[config.mk]
export PLATFORM = ihp-sg13g2
export DESIGN_NAME = servo_seq_ctrl
export DESIGN_NICKNAME = d
export VERILOG_FILES = /design/src/rtl/servo_pkg.sv /design/src/rtl/servo_wp_table.sv /design/src/rtl/servo_seq_ctrl.sv
export SDC_FILE = /design/constraint.sdc
export NUM_CORES = 1
export LEC_CHECK = 0
export ABC_AREA = 1
export BUFFER_PORTS_ARGS = -buffer_cell sg13g2_buf_2
export CORE_ASPECT_RATIO = 2
export CORE_MARGIN = 20
export CORE_UTILIZATION = 40
export CTS_BUF_LIST = sg13g2_buf_4 sg13g2_buf_8
export CTS_CLUSTER_SIZE = 5
export DETAILED_ROUTE_END_ITERATION = 10
export PLACE_DENSITY = 0.56
export REMOVE_ABC_BUFFERS = 1
export SYNTH_ARGS = -nofsm -noshare
export SYNTH_HDL_FRONTEND = slang
export SYNTH_HIERARCHICAL = 1
export SYNTH_SLANG_ARGS = --single-unit
export TNS_END_PERCENT = 50
[constraint.sdc]
create_clock -name clk -period 1.9 [get_ports clk]
set_clock_uncertainty 0.1 [all_clocks]
set_input_delay 0.095 -clock clk [delete_from_list [all_inputs] [get_ports clk]]
set_output_delay 0.095 -clock clk [all_outputs]
set_load 0.01 [all_outputs]
[src/rtl/servo_pkg.sv]
// Shared definitions for the servo waypoint sequencer: level width, default clamp and FSM states.
package servo_pkg;

   localparam int unsigned LEVEL_W       = 10;
   localparam int unsigned LEVEL_MAX_DEF = 1000;

   typedef enum logic [1:0] {
      ST_IDLE   = 2'd0,
      ST_LOAD   = 2'd1,
      ST_DWELL  = 2'd2,
      ST_MANUAL = 2'd3
   } state_t;

   // Saturate a requested level at the legal maximum.
   function automatic logic [LEVEL_W-1:0] clamp_level(input logic [LEVEL_W-1:0] lvl,
                                                      input logic [LEVEL_W-1:0] lim);
      return (lvl > lim) ? lim : lvl;
   endfunction

endpackage

[src/rtl/servo_wp_table.sv]
// Waypoint register file: clamped synchronous write, cleared on reset, asynchronous read.
module servo_wp_table
   import servo_pkg::*;
#(
   parameter  int unsigned NUM_WP    = 4,
   parameter  int unsigned LEVEL_MAX = LEVEL_MAX_DEF,
   localparam int unsigned IDX_W     = $clog2(NUM_WP)
) (
   input  logic               clk,
   input  logic               rst,
   input  logic               we,
   input  logic [IDX_W-1:0]   addr,
   input  logic [LEVEL_W-1:0] data,
   input  logic [IDX_W-1:0]   rd_idx,
   output logic [LEVEL_W-1:0] rd_data
);

   logic [LEVEL_W-1:0] mem [NUM_WP];

   always_ff @(posedge clk or negedge rst) begin
      if (!rst) begin
         mem <= '{default: '0};
      end else if (we) begin
         mem[addr] <= clamp_level(data, LEVEL_W'(LEVEL_MAX));
      end
   end

   assign rd_data = mem[rd_idx];

endmodule

[src/rtl/servo_seq_ctrl.sv]
// Servo waypoint sequencer: steps through a table of duty levels with a fixed dwell,
// with stop/abort, optional looping and a preempting manual override.
module servo_seq_ctrl
   import servo_pkg::*;
#(
   parameter  int unsigned NUM_WP      = 4,
   parameter  int unsigned DWELL_TICKS = 50_000_000,
   parameter  int unsigned LEVEL_MAX   = LEVEL_MAX_DEF,
   localparam int unsigned IDX_W       = $clog2(NUM_WP)
) (
   input  logic               clk,
   input  logic               rst,
   input  logic               start,
   input  logic               stop,
   input  logic               loop_en,
   input  logic               man_req,
   input  logic [LEVEL_W-1:0] man_level,
   input  logic               wp_we,
   input  logic [IDX_W-1:0]   wp_addr,
   input  logic [LEVEL_W-1:0] wp_data,
   output logic [LEVEL_W-1:0] duty_level,
   output logic               man_gnt,
   output logic               busy,
   output logic               seq_done,
   output logic [IDX_W-1:0]   cur_wp
);

   localparam int unsigned       CNT_W    = (DWELL_TICKS > 1) ? $clog2(DWELL_TICKS) : 1;
   localparam logic [CNT_W-1:0]  CNT_LAST = CNT_W'(DWELL_TICKS - 1);
   localparam logic [IDX_W-1:0]  IDX_LAST = IDX_W'(NUM_WP - 1);

   state_t             state, state_nxt;
   logic [IDX_W-1:0]   idx, idx_nxt;
   logic [CNT_W-1:0]   dwell_cnt, cnt_nxt;
   logic [LEVEL_W-1:0] duty_nxt;
   logic [LEVEL_W-1:0] wp_rd;
   logic               done_nxt;
   logic               dwell_end;

   servo_wp_table #(
      .NUM_WP    (NUM_WP),
      .LEVEL_MAX (LEVEL_MAX)
   ) u_wp_table (
      .clk     (clk),
      .rst     (rst),
      .we      (wp_we),
      .addr    (wp_addr),
      .data    (wp_data),
      .rd_idx  (idx),
      .rd_data (wp_rd)
   );

   assign dwell_end = (dwell_cnt == CNT_LAST);
   assign cur_wp    = idx;

   always_ff @(posedge clk or negedge rst) begin
      if (!rst) begin
         state      <= ST_IDLE;
         idx        <= '0;
         dwell_cnt  <= '0;
         duty_level <= '0;
         man_gnt    <= 1'b0;
         busy       <= 1'b0;
         seq_done   <= 1'b0;
      end else begin
         state      <= state_nxt;
         idx        <= idx_nxt;
         dwell_cnt  <= cnt_nxt;
         duty_level <= duty_nxt;
         man_gnt    <= (state_nxt == ST_MANUAL);
         busy       <= (state_nxt == ST_LOAD) || (state_nxt == ST_DWELL);
         seq_done   <= done_nxt;
      end
   end

   // Manual request outranks stop, which outranks dwell expiry.
   always_comb begin
      state_nxt = state;
      idx_nxt   = idx;
      cnt_nxt   = dwell_cnt;
      duty_nxt  = duty_level;
      done_nxt  = 1'b0;

      case (state)
         ST_IDLE: begin
            if (man_req) begin
               state_nxt = ST_MANUAL;
            end else if (start) begin
               state_nxt = ST_LOAD;
               idx_nxt   = '0;
            end
         end
         ST_LOAD: begin
            if (man_req) begin
               state_nxt = ST_MANUAL;
               idx_nxt   = '0;
            end else if (stop) begin
               state_nxt = ST_IDLE;
               idx_nxt   = '0;
            end else begin
               duty_nxt  = wp_rd;
               cnt_nxt   = '0;
               state_nxt = ST_DWELL;
            end
         end
         ST_DWELL: begin
            if (man_req) begin
               state_nxt = ST_MANUAL;
               idx_nxt   = '0;
            end else if (stop) begin
               state_nxt = ST_IDLE;
               idx_nxt   = '0;
            end else if (dwell_end) begin
               if (idx != IDX_LAST) begin
                  idx_nxt   = idx + IDX_W'(1);
                  state_nxt = ST_LOAD;
               end else if (loop_en) begin
                  idx_nxt   = '0;
                  state_nxt = ST_LOAD;
               end else begin
                  state_nxt = ST_IDLE;
                  done_nxt  = 1'b1;
               end
            end else begin
               cnt_nxt = dwell_cnt + CNT_W'(1);
            end
         end
         ST_MANUAL: begin
            if (!man_req) begin
               state_nxt = ST_IDLE;
            end
         end
         default: begin
            state_nxt = ST_IDLE;
         end
      endcase

      // The manual level is tracked on entry to and every cycle within MANUAL.
      if (state_nxt == ST_MANUAL) begin
         duty_nxt = clamp_level(man_level, LEVEL_W'(LEVEL_MAX));
      end
   end

endmodule

[ihp-sg13g2_excerpts/config.mk]
# Excerpt of ihp-sg13g2/config.mk
# A value set with ?= is a default, which the design's own settings replace.
export DONT_USE_CELLS += \
sg13g2_lgcp_1 \
sg13g2_sighold \
sg13g2_slgcp_1 \
sg13g2_dfrbp_2
export CORE_MARGIN ?= 17.5
export PLACE_DENSITY ?= 0.65
export MIN_ROUTING_LAYER    ?= Metal2
export MAX_ROUTING_LAYER    ?= Metal5
[ihp-sg13g2_excerpts/tech.lef]
# Excerpt of ihp-sg13g2/lef/sg13g2_tech.lef
LAYER Metal2
  TYPE ROUTING ;
  DIRECTION VERTICAL ;
  PITCH 0.48 ;
  WIDTH 0.20 ;
END Metal2
LAYER Metal3
  TYPE ROUTING ;
  DIRECTION HORIZONTAL ;
  PITCH 0.42 ;
  WIDTH 0.20 ;
END Metal3
LAYER Metal4
  TYPE ROUTING ;
  DIRECTION VERTICAL ;
  PITCH 0.48 ;
  WIDTH 0.20 ;
END Metal4
LAYER Metal5
  TYPE ROUTING ;
  DIRECTION HORIZONTAL ;
  PITCH 0.42 ;
  WIDTH 0.20 ;
END Metal5
# Excerpt of ihp-sg13g2/lef/sg13g2_stdcell.lef
SITE CoreSite
  CLASS CORE ;
  SIZE 0.48 BY 3.78 ;
END CoreSite
[ihp-sg13g2_excerpts/setRC.tcl]
# Excerpt of ihp-sg13g2/setRC.tcl
# Resistance in kohm and capacitance in pF, per um of wire. Final timing uses extracted values instead.
set_layer_rc -layer Metal2 -resistance 2.53519E-03 -capacitance 1.69121E-04
set_layer_rc -layer Metal3 -resistance 1.54329E-03 -capacitance 1.82832E-04
set_layer_rc -layer Metal4 -resistance 6.31424E-04 -capacitance 1.66454E-04
set_layer_rc -layer Metal5 -resistance 6.84051E-04 -capacitance 8.57431E-05
set_wire_rc -signal -resistance 2.07259E-03 -capacitance 1.73072E-04
set_wire_rc -clock -resistance 2.48603E-03 -capacitance 1.44812E-04
[ihp-sg13g2_excerpts/cells.lib]
/* Excerpt of the cell library that the flow read, with its values unchanged. Cells: for some kinds
   of gate, the type with the most total area after synthesis of run 1. Some cells of the worst
   setup path after synthesis of run 1 are included. Some of that path's arcs have their delay
   table, with only the index points near the path's slews and loads. Everything else is left out.
   */
/* ihp-sg13g2/lib/sg13g2_stdcell_typ_1p20V_25C.lib */
library (sg13g2_stdcell_typ_1p20V_25C) {
  delay_model : table_lookup;
  capacitive_load_unit (1,pf);
  leakage_power_unit : "1pW";
  time_unit : "1ns";
  voltage_unit : "1V";
  nom_temperature : 25;
  nom_voltage : 1.2;
  operating_conditions (sg13g2_stdcell_typ_1p20V_25C) {
    process : 1;
    temperature : 25;
    voltage : 1.2;
  }
  lu_table_template (TIMING_DELAY_7x7ds1) {
    variable_1 : input_net_transition;
    variable_2 : total_output_net_capacitance;
  }
  cell (sg13g2_a21oi_1) {
    area : 9.072;
    cell_leakage_power : 114.477;
    pin (Y) {
      direction : "output";
      function : "!((A1*A2)+B1)";
    }
    pin (A1) {
      direction : "input";
      capacitance : 0.00301392;
    }
    pin (A2) {
      direction : "input";
      capacitance : 0.00304949;
    }
    pin (B1) {
      direction : "input";
      capacitance : 0.00287829;
    }
  }
  cell (sg13g2_dfrbpq_1) {
    area : 48.9888;
    cell_leakage_power : 510.516;
    pin (Q) {
      direction : "output";
      function : "IQ";
      timing () {
        related_pin : "CLK";
        timing_sense : non_unate;
        timing_type : rising_edge;
        cell_rise (TIMING_DELAY_7x7ds1) {
          index_1 ("0.0186, 0.0966");
          index_2 ("0.001, 0.0234, 0.039");
          values ( \
            "0.156312, 0.221556, 0.264872", \
            "0.193883, 0.259702, 0.303134" \
          );
        }
      }
    }
    pin (CLK) {
      direction : "input";
      capacitance : 0.00276968;
    }
    pin (D) {
      direction : "input";
      capacitance : 0.00141962;
    }
    pin (RESET_B) {
      direction : "input";
      capacitance : 0.00508666;
    }
    ff (IQ,IQN) {
      clear : "RESET_B'";
      clocked_on : "CLK";
      next_state : "D";
    }
  }
  cell (sg13g2_nand2_1) {
    area : 7.2576;
    cell_leakage_power : 81.2456;
    pin (Y) {
      direction : "output";
      function : "!(A*B)";
    }
    pin (A) {
      direction : "input";
      capacitance : 0.00288593;
    }
    pin (B) {
      direction : "input";
      capacitance : 0.00297812;
    }
  }
  cell (sg13g2_nand2_2) {
    area : 10.8864;
    pin (Y) {
      direction : "output";
      function : "!(A*B)";
      timing () {
        related_pin : "A";
        timing_sense : negative_unate;
        timing_type : combinational;
        cell_fall (TIMING_DELAY_7x7ds1) {
          index_1 ("0.0186, 0.0966");
          index_2 ("0.001, 0.0468");
          values ( \
            "0.027759, 0.128487", \
            "0.0486642, 0.169885" \
          );
        }
      }
    }
    pin (A) {
      direction : "input";
      capacitance : 0.00559162;
    }
    pin (B) {
      direction : "input";
      capacitance : 0.00571313;
    }
  }
  cell (sg13g2_nand3_1) {
    area : 9.072;
    pin (Y) {
      direction : "output";
      function : "!(A*B*C)";
      timing () {
        related_pin : "B";
        timing_sense : negative_unate;
        timing_type : combinational;
        cell_fall (TIMING_DELAY_7x7ds1) {
          index_1 ("0.0186, 0.0966, 0.174");
          index_2 ("0.001, 0.0234");
          values ( \
            "0.0533148, 0.188643", \
            "0.0793009, 0.223065", \
            "0.0964369, 0.254611" \
          );
        }
      }
    }
    pin (A) {
      direction : "input";
      capacitance : 0.00287977;
    }
    pin (B) {
      direction : "input";
      capacitance : 0.00300949;
    }
    pin (C) {
      direction : "input";
      capacitance : 0.00297917;
    }
  }
  cell (sg13g2_nor2_1) {
    area : 7.2576;
    cell_leakage_power : 82.9235;
    pin (Y) {
      direction : "output";
      function : "!(A+B)";
    }
    pin (A) {
      direction : "input";
      capacitance : 0.00304068;
    }
    pin (B) {
      direction : "input";
      capacitance : 0.00291906;
    }
  }
  cell (sg13g2_nor2b_2) {
    area : 12.7008;
    pin (Y) {
      direction : "output";
      function : "!(A+!B_N)";
      timing () {
        related_pin : "A";
        timing_sense : negative_unate;
        timing_type : combinational;
        cell_rise (TIMING_DELAY_7x7ds1) {
          index_1 ("0.0186, 0.0966");
          index_2 ("0.001, 0.0468, 0.078");
          values ( \
            "0.0307219, 0.166918, 0.257092", \
            "0.0513053, 0.202243, 0.292557" \
          );
        }
      }
    }
    pin (A) {
      direction : "input";
      capacitance : 0.00567165;
    }
    pin (B_N) {
      direction : "input";
      capacitance : 0.00268047;
    }
  }
}
# Cells and area after synthesis of run 1, for the excerpt's cell types
[synth_cell_usage]
columns = ["cell", "n", "total_area_um2"]
rows = [
  ["dfrbpq_1", 83, 4066.1],
  ["nand2_1", 75, 544.3],
  ["nor2_1", 69, 500.8],
  ["a21oi_1", 54, 489.9],
  ["nand3_1", 24, 217.7],
  ["nand2_2", 5, 54.4],
  ["nor2b_2", 1, 12.7],
  ["other types (22)", 175, 1701.5],
  ["total", 486, 7587.4],
]

# Slew, load and delay along the worst setup path after synthesis of run 1
# No wires, ideal clock.
[synth_launch]
path_type = "register to register"
launch_clock_arrival_ns = 0.0000
[synth_arcs]
columns = ["cell", "arc", "edge_in_out", "input_slew_ns", "fanout", "load_pF", "arc_delay_ns"]
rows = [
  ["dfrbpq_1", "CLK -> Q", "rise -> rise", 0.0000, 4, 0.0148, 0.1875],
  ["nand2_2", "A -> Y", "rise -> fall", 0.0702, 2, 0.0086, 0.0605],
  ["nor2b_2", "A -> Y", "fall -> rise", 0.0467, 2, 0.0062, 0.0542],
  ["nand3_1", "B -> Y", "rise -> fall", 0.0486, 3, 0.0113, 0.1272],
  ["nor3_2", "C -> Y", "fall -> rise", 0.1196, 3, 0.0091, 0.1122],
  ["nand3_1", "A -> Y", "rise -> fall", 0.1066, 2, 0.0083, 0.1204],
  ["nor2_2", "B -> Y", "fall -> rise", 0.1039, 4, 0.0118, 0.0929],
  ["nand4_1", "A -> Y", "rise -> fall", 0.0792, 4, 0.0166, 0.2056],
  ["nor3_2", "C -> Y", "fall -> rise", 0.2158, 2, 0.0087, 0.1294],
  ["nand2_1", "A -> Y", "rise -> fall", 0.1178, 1, 0.0022, 0.0630],
  ["nor2b_1", "B_N -> Y", "fall -> fall", 0.0440, 1, 0.0014, 0.0708],
]
[synth_path_end]
t_arrival_ns = 1.2238
required_time_ns = 1.6823
setup_slack_ns = 0.4585

==> metrics.cfg, run 1 <==
[status]
status = finished, violations left
violations = fanout limit

[cells_and_area]
num-nets-final = 618
layout_common_cells = 83 x dfrbpq_1, 75 x nand2_1, 69 x nor2_1, 61 x inv_1, 54 x a21oi_1
area_growth_pct = 16.0
finalCoreUtilization = 0.480
layout_commonest_cell = dfrbpq_1
n_fill_cell = 1120
drive_above_1_share = 0.180
fin_cells = 600
diodes = 0

[timing]
setup_viol = 0
min_period_ns = 1.68
grt_setup_unrepaired = no
timing.fmax_mhz = 595
slew_headroom = 0.863
drv_fanout = 1
slew_violations = 0
worstMarginPinSlew_ns = 0.345
tns_ns = 0
period_share = 0.884
hold_viol_final = 0

[route]
routed_wl_mm = 15.7
routedWlPerCell_um = 26.2
first_pass_iters = 4
drcViolationCount = 0
vias = 3622
dr.first_iter.drc_count = 200
antenna_left = 0
viasPerCell = 6.04

[yosys]
ys_seq_area_frac = 0.536
yosys.area.top_type = dfrbpq_1
synth_area_leaders = dfrbpq_1 54%, nand2_1 7.2%, nor2_1 6.6%
synth.top_cell.area_share = 0.536
ys_warn_count = 4
synth_seq_cells = 83
syn-cell-area_um2 = 7590
syn-mean-instance-area_um2 = 15.6
syn_inst = 486
synth.distinct_cells = 29
ys.flop_type = dfrbpq_1

[placement]
dp_cells = 556
dp_hpwl_mm = 12.5
numPortBuffers = 43
routabilityCongestion = 0.523

[global_route]
grt_start_max_net_pins = 17
grt.busiest_layer = Metal2
overflow = 0
antenna_found_initial = 0
grt.total_usage = 0.0704
grt_use_metal2 = 0.202
grt_pass1_vias = 3663
grt_pass1_wl_mm = 24.6
metal4_usage = 0
grtUsagemetal3 = 0.0942

[worst_setup_path]
crit_slowest_cell = nand4_1
rr_worst_depth = 10
cp_num_buf_inv = 0
reg2reg_from = dwell_cnt[0]
startpoint = dwell_cnt[0]
max_stage_delay_ns = 0.26
cp_cell_sequence = nand2_2, nor2b_2, nand3_1, nor3_2, nand3_1, nor2_2, nand4_1, nor3_2, nand2_1, nor2b_1
end_kind = flop
crit_end = dwell_cnt[25]
regToRegSetupSlack_ns = 0.22
crit-reg2reg-capture = dwell_cnt[25]
worstPathRequired_ns = 1.92
crit_type = flop to flop
cp_top_family = simple AND/OR/NAND/NOR gates
worstSetupPathDepth = 10
crit_arrival_ns = 1.70
cp_max_fo = 4
start_kind = flop

[power]
p_total_w = 0.00430
powerDensity_nw_per_um2 = 488
vdd_drop_max_uv = 4790
p_leak_nw = 631

[floorplanning]
die_height_um = 235
taps = 0
placementRows = 50
fp.coreArea_um2 = 18300
initial_utilization = 0.414
fp.dieW_um = 137
io_pins = 44
die-area_um2 = 32300

[cts]
clk_latency_ns = 0.23
htree_levels = 4
cts.path.max_buffers = 2
clk_pin_slew_worst_paths_ns = 0.03
root_buffer = buf_8
cts_made_buffers = 17
cts.sinks = 83
cts_tree = built

[min_path]
min_path_type = input port to asynchronous set/reset pin

[run]
maxCapViolCount = 0

registers in the layout (all words and copies together), names as in the netlist:
signal,count
u_wp_table/mem,40
dwell_cnt,26
duty_level,10
cur_wp,2
state,2
busy,1
man_gnt,1
seq_done,1
kinds of logic after synthesis:
group / after synthesis / synth area share
compound gates: 89 / 0.120
buf+inv: 71 / 0.0698
flops: 83 / 0.536
simple gates: 243 / 0.274
report_power, final:
part / internal (W) / switching, W
Sequential: 0.00261 / 0.0000883
Combinational: 0.000185 / 0.000258
Clock: 0.000672 / 0.000483
Total: 0.00347 / 0.000829
worst min-delay path by stage:
| stage | from | to | slack, ns | cells after the start |
|---|---|---|---|---|
| after floorplan | man_req | man_gnt | 0.03 | 0 |
| after global placement | man_req | man_gnt | 0.16 | 1 |
| after detailed placement | man_req | man_gnt | 0.16 | 1 |
| after CTS | wp_data[9] | u_wp_table/mem[9] | 0.0002 | 3 |
| after global routing | wp_data[9] | u_wp_table/mem[29] | 0.002 | 3 |
| final | rst | u_wp_table/mem[5] | 0.01 | 1 |
area by class of cell:
| class | instances | area [µm²] | share of cell area |
|---|---|---|---|
| multi-input combinational | 332 | 3000 | 0.340 |
| sequential | 83 | 4070 | 0.462 |
| timing repair buffer | 99 | 940 | 0.107 |
| clock buffer | 17 | 401 | 0.0456 |
| clock inverter | 13 | 70.8 | 0.00804 |
| inverter | 56 | 327 | 0.0371 |
Yosys cell counts, types with 4 or more instances:
library cell,count
o21ai_1,7
nand2_2,5
nor2_2,11
buf_8,5
dfrbpq_1,83
inv_2,5
inv_1,49
a21oi_2,10
nor2b_1,10
buf_1,8
nand2_1,75
nor3_2,10
nor3_1,24
nor2_1,69
a21oi_1,54
nand3_1,24
a22oi_1,12
a221oi_1,4
nand2b_1,4
metal layers:
| layer | up-vias | routed length, µm |
|---|---|---|
| Metal1 | 1884 | - |
| Metal2 | 1676 | 9320 |
| Metal3 | 62 | 6040 |
| Metal4 | 0 | 328 |
| Metal5 | - | 0 |
timing repair:
action | CTS | global route
setup buffers | 0 | 0
resized for setup | 0 | 2
endpoints found under the hold margin | 23 | 0
hold buffers | 14 | 0
setup endpoints to repair | 0 | 2
through the flow:
| stage | worst slack (ns) | area, µm² | hold slack [ns] |
|---|---|---|---|
| CTS | 0.177 | 8790 | 0.000239 |
| floorplan | -0.102 | 7380 | 0.0272 |
| detailed placement | 0.188 | 8090 | 0.158 |
| global placement | 0.240 | 8090 | 0.157 |
| finish | 0.220 | 8800 | 0.0109 |
| global route | 0.0214 | 8800 | 0.00162 |
No activity file was read; power rests on OpenSTA's default activity.
==> run 2: changes to the inputs <==
- CORE_UTILIZATION: 40 -> 30
- PLACE_DENSITY: 0.56 -> 0.44
- SLEW_MARGIN: default -> 20
==> run 2 against run 1 <==
Effect of this change: flip-flop and latch count stayed put; power hardly changed; sequential share of layout area is 0.067 points higher; highest routed layer unchanged; utilization is 12 points lower; non-clock buffer count is 1 lower; sequential power hardly changed; the run still ends with fanout limit unresolved; worst hold slack better by 0.0060 ns; via count is 1.3% lower; design area is 0.14% lower; combinational power is 2% lower; clock-buffer cell count stayed put.
==> metrics.cfg, run 2 (same netlist as run 1, synthesis figures left out) <==
[status]
status = finished, violations left
violations = fanout limit

[cts]
cts_tree = built
htree_levels = 4  ; unchanged
cts-resized-gates = 0  ; unchanged
cts.path.max_buffers = 2  ; unchanged
root_buffer = buf_8
cts_made_buffers = 17  ; unchanged
clk_pin_slew_worst_paths_ns = 0.03  ; about the same
cts.sinks = 83  ; unchanged
clk_latency_ns = 0.23  ; about the same

[worst_setup_path]
crit_type = input port to flop
worstPathRequired_ns = 1.91  ; about the same
crit_arrival_ns = 1.74  ; +0.04 ns
end_kind = flop
cp_max_fo = 5  ; +1
start_kind = input port

[placement]
routabilityCongestion = 0.528  ; +0.80%
numPortBuffers = 43  ; unchanged
dp_hpwl_mm = 12.9  ; +3.2%
dp_slack_ns = 0.161  ; -0.0275 ns
dpl_cell_area_um2 = 8060  ; -0.47%

[cells_and_area]
n_fill_cell = 1646  ; +47%
largest-register = u_wp_table/mem
drive_above_1_share = 0.177  ; -0.00304
final_area_um2 = 8790  ; -0.14%
area_growth_pct = 15.8
diodes = 0  ; unchanged
layout_commonest_cell = dfrbpq_1
layout_common_cells = 83 x dfrbpq_1, 75 x nand2_1, 69 x nor2_1, 62 x inv_1, 54 x a21oi_1
largest_registers = u_wp_table/mem (40), dwell_cnt (26), duty_level (10)
largest_reg_flops = 40  ; unchanged
num-nets-final = 617  ; -0.16%

[power]
powerDensity_nw_per_um2 = 489  ; +0.16%
vdd_drop_max_uv = 4910  ; +2.3%
p_total_w = 0.00430  ; about the same
p_leak_nw = 1010  ; +60%

[floorplanning]
die_height_um = 265  ; +13%
fp.coreArea_um2 = 24500  ; +34%
taps = 0  ; unchanged
initial_utilization = 0.309  ; -0.105
placementRows = 58  ; +16%
die-area_um2 = 40400  ; +25%
io_pins = 44  ; unchanged
fp.dieW_um = 152  ; +11%

[global_route]
grt_pass1_wl_mm = 25.4  ; +3.2%
grt.total_usage = 0.0579  ; -0.0124
antenna_found_initial = 0  ; unchanged
grt_start_max_net_pins = 17  ; unchanged
overflow = 0  ; unchanged
grt_pass1_vias = 3656  ; -0.19%

[route]
vias = 3576  ; -1.3%
drcViolationCount = 0  ; unchanged
viasPerCell = 5.97  ; -1.1%
routedWlPerCell_um = 27.3  ; +4.3%
routed_wl_mm = 16.3  ; +4.1%
first_pass_iters = 4  ; unchanged
dr.first_iter.drc_count = 198  ; -1.0%
antenna_left = 0  ; unchanged

[timing]
worstMarginPinSlew_ns = 0.309  ; -0.0352 ns
postLayoutSetupSlackWorst_ns = 0.172  ; -0.0482 ns
slew_violations = 0  ; unchanged
slew_headroom = 0.877  ; +0.0141
grt_setup_unrepaired = no
drv_fanout = 1  ; unchanged
min_period_ns = 1.73  ; +0.0482 ns
period_share = 0.909  ; +0.0254
hold_viol_final = 0  ; unchanged
timing.fmax_mhz = 579  ; -2.8%
setup_viol = 0  ; unchanged

[min_path]
min_path_type = input port to flop

[run]
maxCapViolCount = 0  ; unchanged

## run 2: cell count changes in the layout (fill, tap and decap cells not counted), sizes merged
cell         delta
dlygate4sd3     +1
buf             -2
## run 2: per-layer routing
layer | global-route usage | up-vias | routed length, µm | part of all wire
Metal1 | - | 1881 | - | -
Metal2 | 0.162 | 1633 | 9420 | 0.58
Metal3 | 0.0802 | 62 | 6500 | 0.40
Metal4 | 0 | 0 | 412 | 0.025
Metal5 | 0 | - | 0 | 0
## run 2: final cells by class
type / count / area [µm²] / area share
sequential: 83 / 4070 / 0.463
clock inverter: 13 / 70.8 / 0.00805
multi-input combinational: 332 / 2990 / 0.340
inverter: 56 / 325 / 0.0370
clock buffer: 17 / 401 / 0.0456
timing repair buffer: 98 / 933 / 0.106
## run 2: worst max-delay path: stages
cell and delay, ns:
dlygate4sd3_1 0.36, buf_2 0.11, nor4_2 0.30, inv_2 0.13
nand2_1 0.09, nand3_1 0.21, nor3_2 0.18, nand3_1 0.10
nand2_1 0.05, nand2_1 0.05, nor2b_1 0.06
## run 2: repair_timing
item / in CTS / in global routing
hold endpoints to repair: 26 / 0
setup endpoints to repair: 0 / 2
hold buffers: 15 / 0
setup buffers: 0 / 1
## run 2: worst paths after layout
path / to / from / slack (ns) / cells past startpoint
hold reg to reg: dwell_cnt[21] / dwell_cnt[21] / 0.19 / 2
hold / removal: u_wp_table/mem[28] / wp_data[8] / 0.02 / 3
min in group asynchronous: u_wp_table/mem[3] / rst / 0.03 / 1
setup / recovery: dwell_cnt[25] / man_req / 0.17 / 11
max in group asynchronous: u_wp_table/mem[27] / rst / 1.10 / 3
setup reg to reg: dwell_cnt[25] / state[1] / 0.21 / 12
## run 2: power by group
group | internal [W] | total, W | switching [W]
sequential | 0.00261 | 0.00270 | 0.0000893
clock | 0.000672 | 0.00116 | 0.000491
combinational | 0.000183 | 0.000434 | 0.000250
total | 0.00347 | 0.00430 | 0.000831
## run 2: through the flow
step | setup TNS [ns] | hold WS [ns] | utilization | cells
global placement | 0 | 0.177 | 0.329 | 553
detailed placement | 0 | 0.186 | 0.329 | 553
global route | 0 | 0.0181 | 0.358 | 599
floorplan | -0.260 | 0.0272 | - | 471
finish | 0 | 0.0169 | 0.358 | 599
CTS | 0 | 0.00538 | 0.358 | 598
==> run 3: changes to the inputs <==
- CORE_ASPECT_RATIO: 2 -> 0.75
==> run 3 against run 2 <==
Effect of this change: the flow still finishes with violations (fanout limit); register-to-register slack improved by 0.07 ns; die area fell by 1.6%; first-iteration DRC count shrank 49%; worst hold slack lost 0.0025 ns; power fell by 0.14%; critical path depth up 1; sequential power about the same; flip-flop and latch count unchanged; clock-buffer cell count did not move; critical path type is now flop to flop; largest cell class unchanged.
==> metrics.cfg, run 3 (same netlist as run 1, synthesis figures left out) <==
[cts]
clk_latency_ns = 0.23  ; about the same
cts_tree = built
cts.path.max_buffers = 2  ; unchanged
cts.sinks = 83  ; unchanged
clk_pin_slew_worst_paths_ns = 0.03  ; about the same
root_buffer = buf_8
cts-resized-gates = 0  ; unchanged
htree_levels = 4  ; unchanged
cts_made_buffers = 17  ; unchanged

[worst_setup_path]
crit-reg2reg-capture = dwell_cnt[19]
regToRegSetupSlack_ns = 0.28  ; +0.07 ns
start_kind = flop
cp_cell_sequence = nand2_2, nor2_2, nand3_1, nor2b_1, nand3_1, nor2b_1, nand3_1, buf_4, nor3_2, and2_1, nand2_1, a21oi_1
cp_top_family = simple AND/OR/NAND/NOR gates
crit_slowest_cell = dfrbpq_1
cp_max_fo = 4  ; -1
crit_type = flop to flop
crit_top_cell = nand3_1
max_stage_delay_ns = 0.20  ; -0.16 ns
cp_num_buf_inv = 1  ; -2
crit_arrival_ns = 1.63  ; -0.11 ns
reg2reg_from = dwell_cnt[2]
worstPathRequired_ns = 1.90  ; about the same
end_kind = flop
rr_worst_depth = 12  ; unchanged

[cells_and_area]
largest_reg_flops = 40  ; unchanged
largest_registers = u_wp_table/mem (40), dwell_cnt (26), duty_level (10)
finalCoreUtilization = 0.364  ; +0.00528
layout_commonest_cell = dfrbpq_1
layout_common_cells = 83 x dfrbpq_1, 75 x nand2_1, 69 x nor2_1, 62 x inv_1, 54 x a21oi_1
largest-register = u_wp_table/mem
fin_cells = 604  ; +0.83%
num-nets-final = 622  ; +0.81%
drive_above_1_share = 0.177  ; +0.000191
area_growth_pct = 16.3
diodes = 0  ; unchanged

[timing]
period_share = 0.855  ; -0.0545
slew_violations = 0  ; unchanged
drv_fanout = 1  ; unchanged
slew_headroom = 0.853  ; -0.0239
postLayoutSetupSlackWorst_ns = 0.275  ; +0.103 ns
setup_viol = 0  ; unchanged
timing.fmax_mhz = 616  ; +6.4%
min_period_ns = 1.62  ; -0.103 ns
grt_setup_unrepaired = no
hold_viol_final = 0  ; unchanged
worstMarginPinSlew_ns = 0.369  ; +0.0600 ns

[global_route]
overflow = 0  ; unchanged
grt_start_max_net_pins = 17  ; unchanged
grt.total_usage = 0.0556  ; -0.00237
grt_pass1_vias = 3908  ; +6.9%
grt_pass1_wl_mm = 25.0  ; -1.5%
antenna_found_initial = 0  ; unchanged

[floorplanning]
taps = 0  ; unchanged
initial_utilization = 0.313  ; +0.00333
io_pins = 44  ; unchanged
placementRows = 35  ; -40%
die_height_um = 178  ; -33%
die-area_um2 = 39700  ; -1.6%
fp.coreArea_um2 = 24300  ; -1.1%
fp.dieW_um = 224  ; +47%

[route]
wl_metal2_mm = 7.79  ; -17%
dr.first_iter.drc_count = 101  ; -49%
routed_wl_mm = 15.9  ; -2.7%
viasPerCell = 5.84  ; -2.1%
wl_metal3_mm = 8.02  ; +23%
wl_metal4_um = 90  ; -78%
vias = 3529  ; -1.3%
routedWlPerCell_um = 26.3  ; -3.5%
drcViolationCount = 0  ; unchanged
antenna_left = 0  ; unchanged
first_pass_iters = 4  ; unchanged

[placement]
dp_hpwl_mm = 12.4  ; -3.5%
routabilityCongestion = 0.517  ; -2.0%
numPortBuffers = 43  ; unchanged
dp_slack_ns = 0.172  ; +0.0111 ns
dp_cells = 557  ; +0.72%

[power]
switching_share = 0.192  ; -0.00133
p_switching_w = 0.000824  ; -0.83%
powerDensity_nw_per_um2 = 486  ; -0.53%
p_clk_frac = 0.270  ; about the same
vdd_drop_max_uv = 8070  ; +64%
p_leak_nw = 1000  ; -0.78%
cell_internal_pwr_w = 0.00347  ; about the same
combPwrFrac = 0.101  ; about the same
seq_power_share = 0.630  ; +0.002

[min_path]
hold_path.startpoint = wp_data[9]
min_to = u_wp_table/mem[29]
min_path_type = input port to flop
hold_path_depth = 3  ; unchanged

[status]
status = finished, violations left
violations = fanout limit

[run]
maxCapViolCount = 0  ; unchanged

==> run 3: metrics by stage <==
stage	hold slack (ns)	area (µm²)	TNS (ns)	total power [W]
after floorplan	0.0272	7380	-0.260	0.00294
after global placement	0.184	8080	0	0.00314
after detailed placement	0.188	8080	0	0.00315
after CTS	0.0152	8790	0	0.00433
after global routing	0.0131	8820	0	0.00446
final	0.0144	8820	0	0.00429
==> run 3: power by group through the flow <==
stage / Combinational, W / Sequential (W) / Clock [W]
finish: 0.000432 / 0.00270 / 0.00116
global route: 0.000488 / 0.00272 / 0.00125
CTS: 0.000441 / 0.00271 / 0.00119
detailed placement: 0.000420 / 0.00273 / 0
global placement: 0.000418 / 0.00272 / 0
floorplan: 0.000232 / 0.00271 / 0
==> run 3: layout make-up <==
type                       count  area (µm²)
multi-input combinational    332        2990
clock buffer                  17         401
fill                        1572       15400
clock inverter                13        70.8
timing repair buffer         103         967
sequential                    83        4070
inverter                      56         325
==> run 3: metal layers <==
metal	GRT usage	share of wire
Metal2	0.124	0.49
Metal3	0.101	0.50
Metal5	0	0
Metal4	0	0.0057
==> run 3: worst max-delay path by stage <==
stage / end / depth (start not counted) / start / slack, ns
6_report: dwell_cnt[19] / 12 / dwell_cnt[2] / 0.28
5_1_grt: dwell_cnt[25] / 13 / dwell_cnt[2] / 0.05
4_1_cts: dwell_cnt[25] / 10 / dwell_cnt[2] / 0.15
3_5_place_dp: dwell_cnt[25] / 10 / dwell_cnt[2] / 0.17
3_3_place_gp: dwell_cnt[25] / 10 / dwell_cnt[2] / 0.21
2_1_floorplan: dwell_cnt[18] / 10 / state[0] / -0.10
==> run 3: timing repair <==
action	4_1_cts	5_1_grt
hold endpoints to repair	28	0
setup buffers	0	3
endpoints found under the setup margin	0	1
hold buffers	14	0
==> run 3: worst reg2reg max path: cells and delay by family, from the launching register on <==
family / cells / stage delay (ns)
simple gates: 10 / 1.01
compound gates: 1 / 0.07
flops: 1 / 0.20
buf+inv: 1 / 0.11
